**config.mk**
```make
export PLATFORM = asap7
export DESIGN_NAME = serial_byte_rx
export DESIGN_NICKNAME = d
export VERILOG_FILES = /design/src/rtl/serial_byte_rx.sv
export SDC_FILE = /design/constraint.sdc
export NUM_CORES = 1
export LEC_CHECK = 0
export BUFFER_PORTS_ARGS = -buffer_cell BUFx2_ASAP7_75t_R
export CAP_MARGIN = 20
export CORE_ASPECT_RATIO = 1.25
export CORE_MARGIN = 1
export CORE_UTILIZATION = 45
export CORNER = TC
export DETAILED_ROUTE_END_ITERATION = 8
export PLACE_DENSITY = 0.72
export SLEW_MARGIN = 20
export SYNTH_ARGS = -nofsm -noshare
export SYNTH_HDL_FRONTEND = slang
export SYNTH_SLANG_ARGS = --single-unit
```
**constraint.sdc**
```tcl
# times in ps, capacitances in fF
create_clock -name C -period 310 [get_ports C]
set_input_delay 15.5 -clock C [delete_from_list [all_inputs] [get_ports C]]
set_output_delay 15.5 -clock C [all_outputs]
set_load 1 [all_outputs]
```
**src/rtl/serial_byte_rx.sv**
```systemverilog
// Asynchronous serial byte receiver: idle-high line, start bit, 8 data bits LSB first, stop bit.
// Optional even-parity bit between the data and stop bits when SERIAL_BYTE_RX_PARITY_EN is defined.
module serial_byte_rx #(
   parameter int CLKS_PER_BIT = 16,
   parameter int CNT_W        = 16
) (
   input  logic       C,
   input  logic       Reset,
   input  logic       RxD,
   output logic [7:0] PO,
   output logic       Valid,
   output logic       FrameErr,
   output logic       ParErr,
   output logic       Busy
);

   // state     | meaning
   // IDLE      | line idle, waiting for a low level
   // START     | half a bit period, confirm the start bit at its centre
   // DATA      | eight full bit periods, sample each data bit at its centre
   // PARITY    | one bit period, sample the even-parity bit (parity build only)
   // STOP      | one bit period, sample the stop bit and issue strobes
   // WAIT_HIGH | after a framing error, wait for the line to return high
   typedef enum logic [2:0] {
      IDLE, START, DATA, STOP, WAIT_HIGH
`ifdef SERIAL_BYTE_RX_PARITY_EN
      , PARITY
`endif
   } state_t;

   localparam logic [CNT_W-1:0] HALF_TC = CNT_W'(CLKS_PER_BIT / 2 - 1);
   localparam logic [CNT_W-1:0] FULL_TC = CNT_W'(CLKS_PER_BIT - 1);
   localparam logic [CNT_W-1:0] ONE     = CNT_W'(1);

   state_t           state, state_nxt;
   logic             sync1, rx_s;
   logic [CNT_W-1:0] cnt, cnt_nxt;
   logic [2:0]       idx, idx_nxt;
   logic [7:0]       sh, sh_nxt;
   logic [7:0]       po_nxt;
   logic             valid_nxt, ferr_nxt;

`ifdef SERIAL_BYTE_RX_PARITY_EN
   logic par_bad, par_bad_nxt;
   logic perr_q, perr_nxt;
   assign ParErr = perr_q;
`else
   assign ParErr = 1'b0;
`endif

   assign Busy = (state != IDLE);

   always_ff @(posedge C or posedge Reset) begin
      if (Reset) begin
         sync1    <= 1'b1;
         rx_s     <= 1'b1;
         state    <= IDLE;
         cnt      <= '0;
         idx      <= '0;
         sh       <= '0;
         PO       <= '0;
         Valid    <= 1'b0;
         FrameErr <= 1'b0;
`ifdef SERIAL_BYTE_RX_PARITY_EN
         par_bad  <= 1'b0;
         perr_q   <= 1'b0;
`endif
      end else begin
         sync1    <= RxD;
         rx_s     <= sync1;
         state    <= state_nxt;
         cnt      <= cnt_nxt;
         idx      <= idx_nxt;
         sh       <= sh_nxt;
         PO       <= po_nxt;
         Valid    <= valid_nxt;
         FrameErr <= ferr_nxt;
`ifdef SERIAL_BYTE_RX_PARITY_EN
         par_bad  <= par_bad_nxt;
         perr_q   <= perr_nxt;
`endif
      end
   end

   always_comb begin
      state_nxt = state;
      cnt_nxt   = cnt;
      idx_nxt   = idx;
      sh_nxt    = sh;
      po_nxt    = PO;
      valid_nxt = 1'b0;
      ferr_nxt  = 1'b0;
`ifdef SERIAL_BYTE_RX_PARITY_EN
      par_bad_nxt = par_bad;
      perr_nxt    = 1'b0;
`endif
      case (state)
         IDLE: begin
            if (!rx_s) begin
               state_nxt = START;
               cnt_nxt   = '0;
            end
         end
         START: begin
            if (cnt == HALF_TC) begin
               cnt_nxt = '0;
               if (!rx_s) begin
                  state_nxt = DATA;
                  idx_nxt   = '0;
`ifdef SERIAL_BYTE_RX_PARITY_EN
                  par_bad_nxt = 1'b0;
`endif
               end else begin
                  state_nxt = IDLE;
               end
            end else begin
               cnt_nxt = cnt + ONE;
            end
         end
         DATA: begin
            if (cnt == FULL_TC) begin
               cnt_nxt = '0;
               sh_nxt  = {rx_s, sh[7:1]};
               idx_nxt = idx + 3'd1;
               if (idx == 3'd7) begin
`ifdef SERIAL_BYTE_RX_PARITY_EN
                  state_nxt = PARITY;
`else
                  state_nxt = STOP;
`endif
               end
            end else begin
               cnt_nxt = cnt + ONE;
            end
         end
`ifdef SERIAL_BYTE_RX_PARITY_EN
         PARITY: begin
            if (cnt == FULL_TC) begin
               cnt_nxt     = '0;
               par_bad_nxt = rx_s ^ (^sh);
               state_nxt   = STOP;
            end else begin
               cnt_nxt = cnt + ONE;
            end
         end
`endif
         STOP: begin
            if (cnt == FULL_TC) begin
               cnt_nxt = '0;
               if (rx_s) begin
                  state_nxt = IDLE;
`ifdef SERIAL_BYTE_RX_PARITY_EN
                  if (par_bad) begin
                     perr_nxt = 1'b1;
                  end else begin
                     valid_nxt = 1'b1;
                     po_nxt    = sh;
                  end
`else
                  valid_nxt = 1'b1;
                  po_nxt    = sh;
`endif
               end else begin
                  // Framing error: park until the line recovers so a break gives one strobe
                  state_nxt = WAIT_HIGH;
                  ferr_nxt  = 1'b1;
`ifdef SERIAL_BYTE_RX_PARITY_EN
                  perr_nxt  = par_bad;
`endif
               end
            end else begin
               cnt_nxt = cnt + ONE;
            end
         end
         WAIT_HIGH: begin
            if (rx_s) state_nxt = IDLE;
         end
         default: state_nxt = IDLE;
      endcase
   end

endmodule

```
==> impl_metrics.ini, run 1 <==
[setup_path]
cp_max_fo = 5
arrival_ps = 344
crit_required_ps = 352
end_kind = flop
worstSetupPathType = flop to flop
startpoint_type = flop

[drt]
drc_errors = 0
drt_wl_total_um = 508
vias = 2176
postRouteAntennaNets = 0
wire_per_inst_um = 1.435
via_per_inst = 6.147
first_iter_violations = 26
first_pass_iters = 2

[global_route]
grt_pass1_vias = 2006
use_m3 = 0.1393
grt_pass1_wl_um = 875
grt_usage = 0.06224
grt_use_m2 = 0.1271
overflow = 0
top_usage_layer = M3
grt_max_degree = 27
m4_usage = 0.02000

[power_and_ir_drop]
power.switching_fraction = 0.3767
cellPowerDensity_nw_per_um2 = 12900
p_comb_frac = 0.363
seqPwrFrac = 0.469
clkPwrFrac = 0.169
vdd_drop_max_uv = 3201
internal_power_mw = 0.3083
switching_power_mw = 0.1863
power_leakage_nw = 27.97

[clocking]
htree_levels = 2
path_clk_slew_ps = 46
cts_sinks = 42
cts_buffers = 5
clockBufferDepth = 2
clk_latency_ps = 58
cts_root_buffer = BUFx2
postCtsSetupRepairBufs = 0
cts_tree = built

[timing]
rsz0062_at_grt = false
max_slew_margin = 0.5278
tightest_slew_ps = 151.1
fin_crit_ps = 302.2
fmax_mhz = 3309
fin_crit_sh = 0.9748
hold_viol_final = 0
fin_setup_tns_ps = 0
skew_ps = 6.298
setup_viol = 0
maxSlewViolCount = 0

[logic_synthesis]
syn_area_um2 = 31.80
synth.top_cell.area_share = 0.5007
synth_top_cell_by_area = DFFASRHQNx1
syn_avg_cell_area_um2 = 0.1493
seq_area_frac_synth = 0.5007
yosysUniqueCellTypes = 28
synth-simple-area-share = 0.2659
synthAdderAreaFrac = 0
synth-seq-cells = 42
syn_inst = 213
synth.top_cells.by_area = DFFASRHQNx1 50%, AOI21x1 7.0%, AND3x1 6.6%
synth-compound-area-share = 0.1417
synth-xor-area-share = 0.03026
yosysWarningCount = 1
synth_comb_area_leader = simple AND/OR/NAND/NOR gates

[layout]
syn_to_final_growth_pct = 20.59
nNetsFinal = 288
drive_gt1_frac = 0.2448
diodes = 0
final_cells = 354
final_area_um2 = 38.35
finish.utilization = 0.5605

[floorplan]
pin_count = 15
die_area_um2 = 108.5
row_count = 34
fp.dieW_um = 9.518
core-area_um2 = 68.41
fp.dieH_um = 11.40
initial_core_util = 0.4648

[placement]
dpl.hpwl_um = 373.9
dp.cells = 341
placed_cell_area_um2 = 37.31
globalplace.congestion = 0.5039
port_buffers = 13

[hold_path]
hold_class = input port to asynchronous set/reset pin

[run]
maxCapViolCount = 0

[run_status]
status = finished, final reports clean
==> sequential cells by signal, summed over array words and instances, names as in the netlist <==
signal	flops
FrameErr	1
rx_s	1
state	3
idx	3
cnt	16
sh	8
sync1	1
Valid	1
PO	8
==> critical path, cell delays in order, from the launching register on <==
cell and delay [ps]:
DFFASRHQNx1 86, OR4x1 48, OR5x1 48, OR5x1 50, XOR2x2 35, AND2x2 19
==> routing by layer <==
layer	routed length, um	up-vias
M1	-	842
M2	185	1228
M3	277	94
M4	34	12
M5	11	0
M6	0	0
M7	0	-
==> worst paths after layout <==
kind                       startpoint  endpoint  slack, ps  depth (start not counted)
max                           cnt[11]   cnt[15]          8                          5
min                             Reset    cnt[8]          2                          3
max reg2reg                   cnt[11]   cnt[15]          8                          5
min reg2reg                     sync1      rx_s         45                          1
max in group asynchronous       Reset    idx[0]        213                          4
min in group C                    RxD     sync1         19                          5
==> synthesized netlist by cell type, drive strengths merged <==
| cell | n |
|---|---|
| TIELO | 1 |
| OAI21 | 5 |
| XOR2 | 5 |
| AO22 | 1 |
| AND5 | 4 |
| NAND2 | 11 |
| AND2 | 10 |
| OR2 | 7 |
| AND3 | 24 |
| AOI22 | 1 |
| AO21 | 5 |
| NOR3 | 2 |
| XNOR2 | 1 |
| DFFASRHQN | 42 |
| BUF | 11 |
| INV | 24 |
| OR5 | 6 |
| AND4 | 6 |
| OR3 | 5 |
| TIEHI | 1 |
| AOI21 | 19 |
| NOR2 | 5 |
| NAND3 | 1 |
| OA21 | 4 |
| AO32 | 5 |
| OR4 | 7 |
==> cell usage in the layout (no fill, tap or decap), types with 6 or more instances in the layout <==
master       count
DFFASRHQNx1     42
BUFx2           23
AND2x2           9
OR4x1            7
AND4x1           6
OR2x2            7
OR5x1            6
AOI21x1         19
NAND2x1         11
INVx1           24
TIEHIx1         42
AND3x1          24
BUFx3           15
==> repair_timing <==
item / in CTS / in global routing
endpoints found under the hold margin: 15 / 0
hold buffers: 5 / 0
endpoints found under the setup margin: 0 / 0
resized for setup: 0 / 0
==> final cells by class <==
class / instances / area (um^2)
Clock buffer: 5 / 0.3645
Tap cell: 68 / 1.983
Tie cell: 43 / 1.881
Clock inverter: 3 / 0.3062
Multi-Input combinational cell: 134 / 13.92
Inverter: 24 / 1.050
Fill cell: 335 / 30.06
Sequential cell: 42 / 15.92
Timing Repair Buffer: 35 / 2.916
==> per-stage QoR <==
step           total power, mW  hold WS (ps)  worst slack, ps
3_3_place_gp            0.4141         20.88            21.17
4_1_cts                 0.4972         2.934            10.43
5_1_grt                 0.5145         2.661            1.927
6_report                0.4946         2.336            7.826
3_5_place_dp            0.4162         21.12            18.69
2_1_floorplan           0.3684         5.124            5.342
==> power by group through the flow <==
| stage | Clock, mW | Sequential [mW] | Combinational, mW |
|---|---|---|---|
| detailed placement | 0 | 0.238 | 0.179 |
| CTS | 0.0850 | 0.232 | 0.180 |
| global route | 0.0893 | 0.235 | 0.190 |
| global placement | 0 | 0.237 | 0.177 |
| finish | 0.0834 | 0.232 | 0.179 |
| floorplan | 0 | 0.241 | 0.128 |
==> cell families after synthesis <==
| logic type | count (synthesis) |
|---|---|
| AO/OA/AOI/OAI | 40 |
| other | 2 |
| AND/OR/NAND/NOR | 88 |
| flip-flops | 42 |
| XOR/XNOR | 6 |
| buffers and inverters | 35 |
No activity file was read; power rests on OpenSTA's default activity.
==> run 2: changes to the inputs <==
--- a/config.mk
+++ b/config.mk
@@ -5,6 +5,7 @@
 export SDC_FILE = /design/constraint.sdc
 export NUM_CORES = 1
 export LEC_CHECK = 0
+export ABC_AREA = 1
 export BUFFER_PORTS_ARGS = -buffer_cell BUFx2_ASAP7_75t_R
 export CAP_MARGIN = 20
 export CORE_ASPECT_RATIO = 1.25
@@ -17,3 +18,4 @@
 export SYNTH_ARGS = -nofsm -noshare
 export SYNTH_HDL_FRONTEND = slang
 export SYNTH_SLANG_ARGS = --single-unit
+export TNS_END_PERCENT = 30
==> run 2 against run 1 <==
Net effect: critical endpoint is now sh[2]; critical path type unchanged; largest cell class is now multi-input gates; largest power group is now combinational logic; global-route usage shrank 0.21 points; critical path depth up 2; via count is 3.2% higher.
==> impl_metrics.ini, run 2 <==
[run_status]
status = finished, final reports clean

[layout]
final_common_cell = INVx1
final_cell_mix = 53 x INVx1, 42 x DFFASRHQNx1, 42 x TIEHIx1, 37 x NAND2x1, 31 x OAI21x1
regArea_um2 = 15.92
n_fill_cell = 458
nNetsFinal = 344
largest_register_ffs = 16
final_area_um2 = 42.44
multi_input_area_um2 = 17.50
diodes = 0
largest-register = cnt
largest_registers = cnt (16), PO (8), sh (8)
syn_to_final_growth_pct = 14.83
drive_gt1_frac = 0.1988

[setup_path]
crit_required_ps = 346
worstSetupPathType = flop to flop
end_kind = flop
startpoint_type = flop
cp_max_fo = 17
arrival_ps = 323

[placement]
dpl.hpwl_um = 434.7
port_buffers = 13
globalplace.congestion = 0.5152
dp_slack_ps = 29.65
placed_cell_area_um2 = 41.48

[global_route]
grt_pass1_wl_um = 957
overflow = 0
grt_usage = 0.06013
grt_pass1_vias = 2169
grt_max_degree = 23

[logic_synthesis]
synth-seq-cells = 42
synth-simple-area-share = 0.2888
synth_common_cells = 53 x INVx1, 42 x DFFASRHQNx1, 37 x NAND2x1, 31 x OAI21x1, 28 x NOR2x1
ys.flop_type = DFFASRHQNx1
yosysMostFrequentCell = INVx1
synthAdderAreaFrac = 0
yosysWarningCount = 1
synth.top_cell.area_share = 0.4308
syn_avg_cell_area_um2 = 0.1344
syn_area_um2 = 36.96
async_flop_share = 1.000
synth-xor-area-share = 0
yosysUniqueCellTypes = 28
synth-compound-area-share = 0.1846
synth_top_cell_by_area = DFFASRHQNx1
synth.top_cells.by_area = DFFASRHQNx1 43%, OAI21x1 9.8%, NAND2x1 8.8%
syn_inst = 275
synth_comb_area_leader = simple AND/OR/NAND/NOR gates
seq_area_frac_synth = 0.4308

[clocking]
cts_tree = built
clockBufferDepth = 2
cts_root_buffer = BUFx2
clk_latency_ps = 56
cts_sinks = 42
path_clk_slew_ps = 41
cts_buffers = 5
postCtsSetupRepairBufs = 0
ctsResizeCount = 0
htree_levels = 2
ctsHoldBuffers = 5

[run]
maxCapViolCount = 0

[drt]
m4RoutedLength_um = 35
highest_layer = M5
m2Wirelength_um = 201
first_iter_violations = 34
postRouteAntennaNets = 0
drc_errors = 0
dr_wl_m3_um = 297
first_pass_iters = 3
vias = 2246
wire_per_inst_um = 1.305
via_per_inst = 5.399
drt_wl_total_um = 543

[timing]
fmax_mhz = 3482
setup_viol = 0
maxSlewViolCount = 0
tightest_slew_ps = 93.22
skew_ps = 6.275
setup_slack_ps = 22.85
fin_crit_sh = 0.9263
fin_crit_ps = 287.2
fin_setup_tns_ps = 0
max_slew_margin = 0.7087
rsz0062_at_grt = false
hold_viol_final = 0

[floorplan]
row_count = 37
fp.dieH_um = 12.13
die_area_um2 = 122.6
fp.dieW_um = 10.11
core-area_um2 = 80.38
initial_core_util = 0.4598
pin_count = 15

[power_and_ir_drop]
power_leakage_nw = 29.50
total_power_mw = 0.4391
vdd_drop_max_uv = 2796
cellPowerDensity_nw_per_um2 = 10350

[hold_path]
hold_class = input port to asynchronous set/reset pin
run 2: worst paths after layout:
check                        from  endpoint  slack [ps]  cells after the start
min reg2reg                 sync1      rx_s          45                      1
max in group asynchronous   Reset     PO[6]         215                      5
max reg2reg                cnt[4]     sh[2]          23                      7
min in group C                RxD     sync1           6                      4
max                        cnt[4]     sh[2]          23                      7
min                         Reset   cnt[12]           4                      4
run 2: critical path: stages, from the launching register on:
cell         delay [ps]
DFFASRHQNx1          88
NAND2x2              26
NOR2x2               22
NAND3x2              24
NOR2x2               20
NAND2x2              48
NAND2x1              23
OAI21x1              12
run 2: logic make-up (layout without fill, tap and decap cells):
group / count (synthesis) / in the layout
buf+inv: 62 / 88
other cells: 2 / 43
compound gates: 61 / 61
flops: 42 / 42
simple gates: 108 / 108
run 2: routing by layer:
layer,track usage,up-vias
M5,0.01420,0
M1,-,930
M4,0.01788,8
M6,0,0
M3,0.1336,60
M7,0,-
M2,0.1255,1248
run 2: cell type report:
cell class	instances	area share
clock buffers	6	0.01031
well taps	74	0.05084
multi-input cells	169	0.4122
flip-flops and latches	42	0.3751
repair buffers	26	0.04741
inverters	54	0.05599
tie cells	43	0.04431
clock inverters	2	0.003779
run 2: power breakdown:
part / internal, mW / switching, mW
clock: 0.0226 / 0.0538
combinational: 0.0834 / 0.136
sequential: 0.123 / 0.0207
total: 0.229 / 0.210
run 2: stage by stage:
step	std cells	hold slack, ps	utilization
after floorplan	316	5.124	-
after global routing	416	0.05072	0.5280
final	416	4.127	0.5280
after CTS	416	2.971	0.5280
after global placement	403	20.92	0.5161
after detailed placement	403	21.07	0.5161
==> run 3: changes to the inputs <==
==> constraint.sdc (replaced) <==
# times in ps, capacitances in fF
create_clock -name C -period 250 [get_ports C]
set_input_delay 12.5 -clock C [delete_from_list [all_inputs] [get_ports C]]
set_output_delay 12.5 -clock C [all_outputs]
set_load 1 [all_outputs]
==> run 3 against run 2 <==
Net effect: the flow now finishes with violations (setup timing); clock power grew 23%; utilization grew 6.1 points; cell count rose by 10%; cell area up 12%; global-route usage is 0.18 points higher; highest routed layer unchanged; sequential cell count did not move; critical endpoint is now idx[0]; register-to-register slack got worse by 28 ps.
==> impl_metrics.ini, run 3 (synthesis results as in run 2) <==
[run_status]
status = finished with violations
violations = setup timing

[layout]
largest-register = cnt
final_cell_mix = 50 x INVx1, 44 x BUFx3, 42 x DFFASRHQNx1, 42 x TIEHIx1, 31 x OAI21x1
final_common_cell = INVx1
largest_registers = cnt (16), PO (8), sh (8)
largest_register_ffs = 16
drive_gt1_frac = 0.3273
diodes = 0
nNetsFinal = 387
syn_to_final_growth_pct = 28.21

[clocking]
clk_latency_ps = 55
htree_levels = 2
cts_sinks = 42
path_clk_slew_ps = 40
cts_root_buffer = BUFx2
clockBufferDepth = 2
cts_tree = built
cts_buffers = 5

[power_and_ir_drop]
vdd_drop_max_uv = 4330
power.switching_fraction = 0.4479
power_leakage_nw = 38.71
internal_power_mw = 0.3523
p_comb_frac = 0.583
switching_power_mw = 0.2859
seqPwrFrac = 0.270
clkPwrFrac = 0.147
cellPowerDensity_nw_per_um2 = 13470
total_power_mw = 0.6382

[floorplan]
row_count = 37
fp.dieW_um = 10.11
core-area_um2 = 80.38
fp.dieH_um = 12.13
die_area_um2 = 122.6
pin_count = 15
initial_core_util = 0.4598

[placement]
port_buffers = 13
dpl.hpwl_um = 452.8
globalplace.congestion = 0.5160

[timing]
setup_slack_ps = -5.287
max_slew_margin = 0.6233
hold-worst-slack_ps = 10.45
setup_viol = 14
maxSlewViolCount = 0
fin_crit_ps = 255.3
rsz0062_at_grt = true
fin_crit_sh = 1.021
tightest_slew_ps = 120.6
skew_ps = 5.439
hold_viol_final = 0
fmax_mhz = 3917

[setup_path]
cp_max_fo = 6
worstSetupPathType = flop to flop
arrival_ps = 293
end_kind = flop
crit_required_ps = 287
startpoint_type = flop

[drt]
drc_errors = 0
wire_per_inst_um = 1.233
first_pass_iters = 3
first_iter_violations = 63
via_per_inst = 5.281
drt_wl_total_um = 566
postRouteAntennaNets = 0
vias = 2424

[global_route]
use_m3 = 0.1344
m4_usage = 0.01585
grt_pass1_wl_um = 1003
grt_pass1_vias = 2396
grt_use_m2 = 0.1358
top_usage_layer = M2
grt_usage = 0.06193
overflow = 0
grt_max_degree = 22

[run]
maxCapViolCount = 0

[hold_path]
hold_class = input port to asynchronous set/reset pin
run 3: per-layer routing:
metal  share of wire  routed length (um)  vias up
M2              0.39                 219     1316
M6                 0                   0        0
M3              0.53                 301       83
M4             0.064                  36        9
M1                 -                   -     1016
M7                 0                   0        -
M5             0.014                   8        0
run 3: power groups by stage:
stage	Sequential (mW)	Clock [mW]	Combinational, mW
6_report	0.172	0.0936	0.372
5_1_grt	0.174	0.103	0.392
4_1_cts	0.173	0.0967	0.356
3_5_place_dp	0.178	0	0.342
3_3_place_gp	0.178	0	0.339
2_1_floorplan	0.182	0	0.244
run 3: area by class of cell:
| class | count | area (um^2) |
|---|---|---|
| clock inverter | 2 | 0.1604 |
| multi-input combinational | 169 | 18.30 |
| fill | 452 | 32.99 |
| sequential | 42 | 15.92 |
| inverter | 54 | 2.420 |
| timing repair buffer | 69 | 6.109 |
| clock buffer | 6 | 0.4374 |
| tap | 74 | 2.158 |
| tie | 43 | 1.881 |
run 3: worst paths after layout:
| kind | startpoint | endpoint | slack, ps | cells past startpoint |
|---|---|---|---|---|
| min in group C | RxD | sync1 | 19 | 5 |
| worst min-delay path | Reset | cnt[14] | 10 | 4 |
| worst max register to register | cnt[5] | idx[0] | -5 | 8 |
| max in group asynchronous | Reset | sh[3] | 142 | 5 |
| worst max-delay path | cnt[5] | idx[0] | -5 | 8 |
| worst min register to register | sync1 | rx_s | 47 | 1 |
run 3: worst max-delay path: stages, from the launching register on:
cell and delay, ps:
DFFASRHQNx1 86, NAND2x2 22, NOR2x2 20, BUFx3 23
NAND2x1 13, OAI21x1 15, NAND2x2 26, NOR2x1 17
OAI21x1 13
run 3: what timing repair did:
item,CTS,global route
setup buffers,4,2
hold buffers,6,0
hold endpoints to repair,11,0
pin swaps,11,9
cloned,0,1
resized for setup,6,8
setup endpoints to repair,33,32
run 3: metrics by stage:
stage	TNS (ps)	worst slack, ps	instances	cell area [um^2]	util
2_1_floorplan	-62.25	-8.847	316	38.99	-
3_3_place_gp	-31.61	-6.391	438	44.95	0.5592
3_5_place_dp	-63.35	-8.770	438	44.95	0.5592
4_1_cts	-35.94	-6.742	456	46.66	0.5804
5_1_grt	-254.5	-14.55	459	47.39	0.5895
6_report	-32.05	-5.287	459	47.39	0.5895
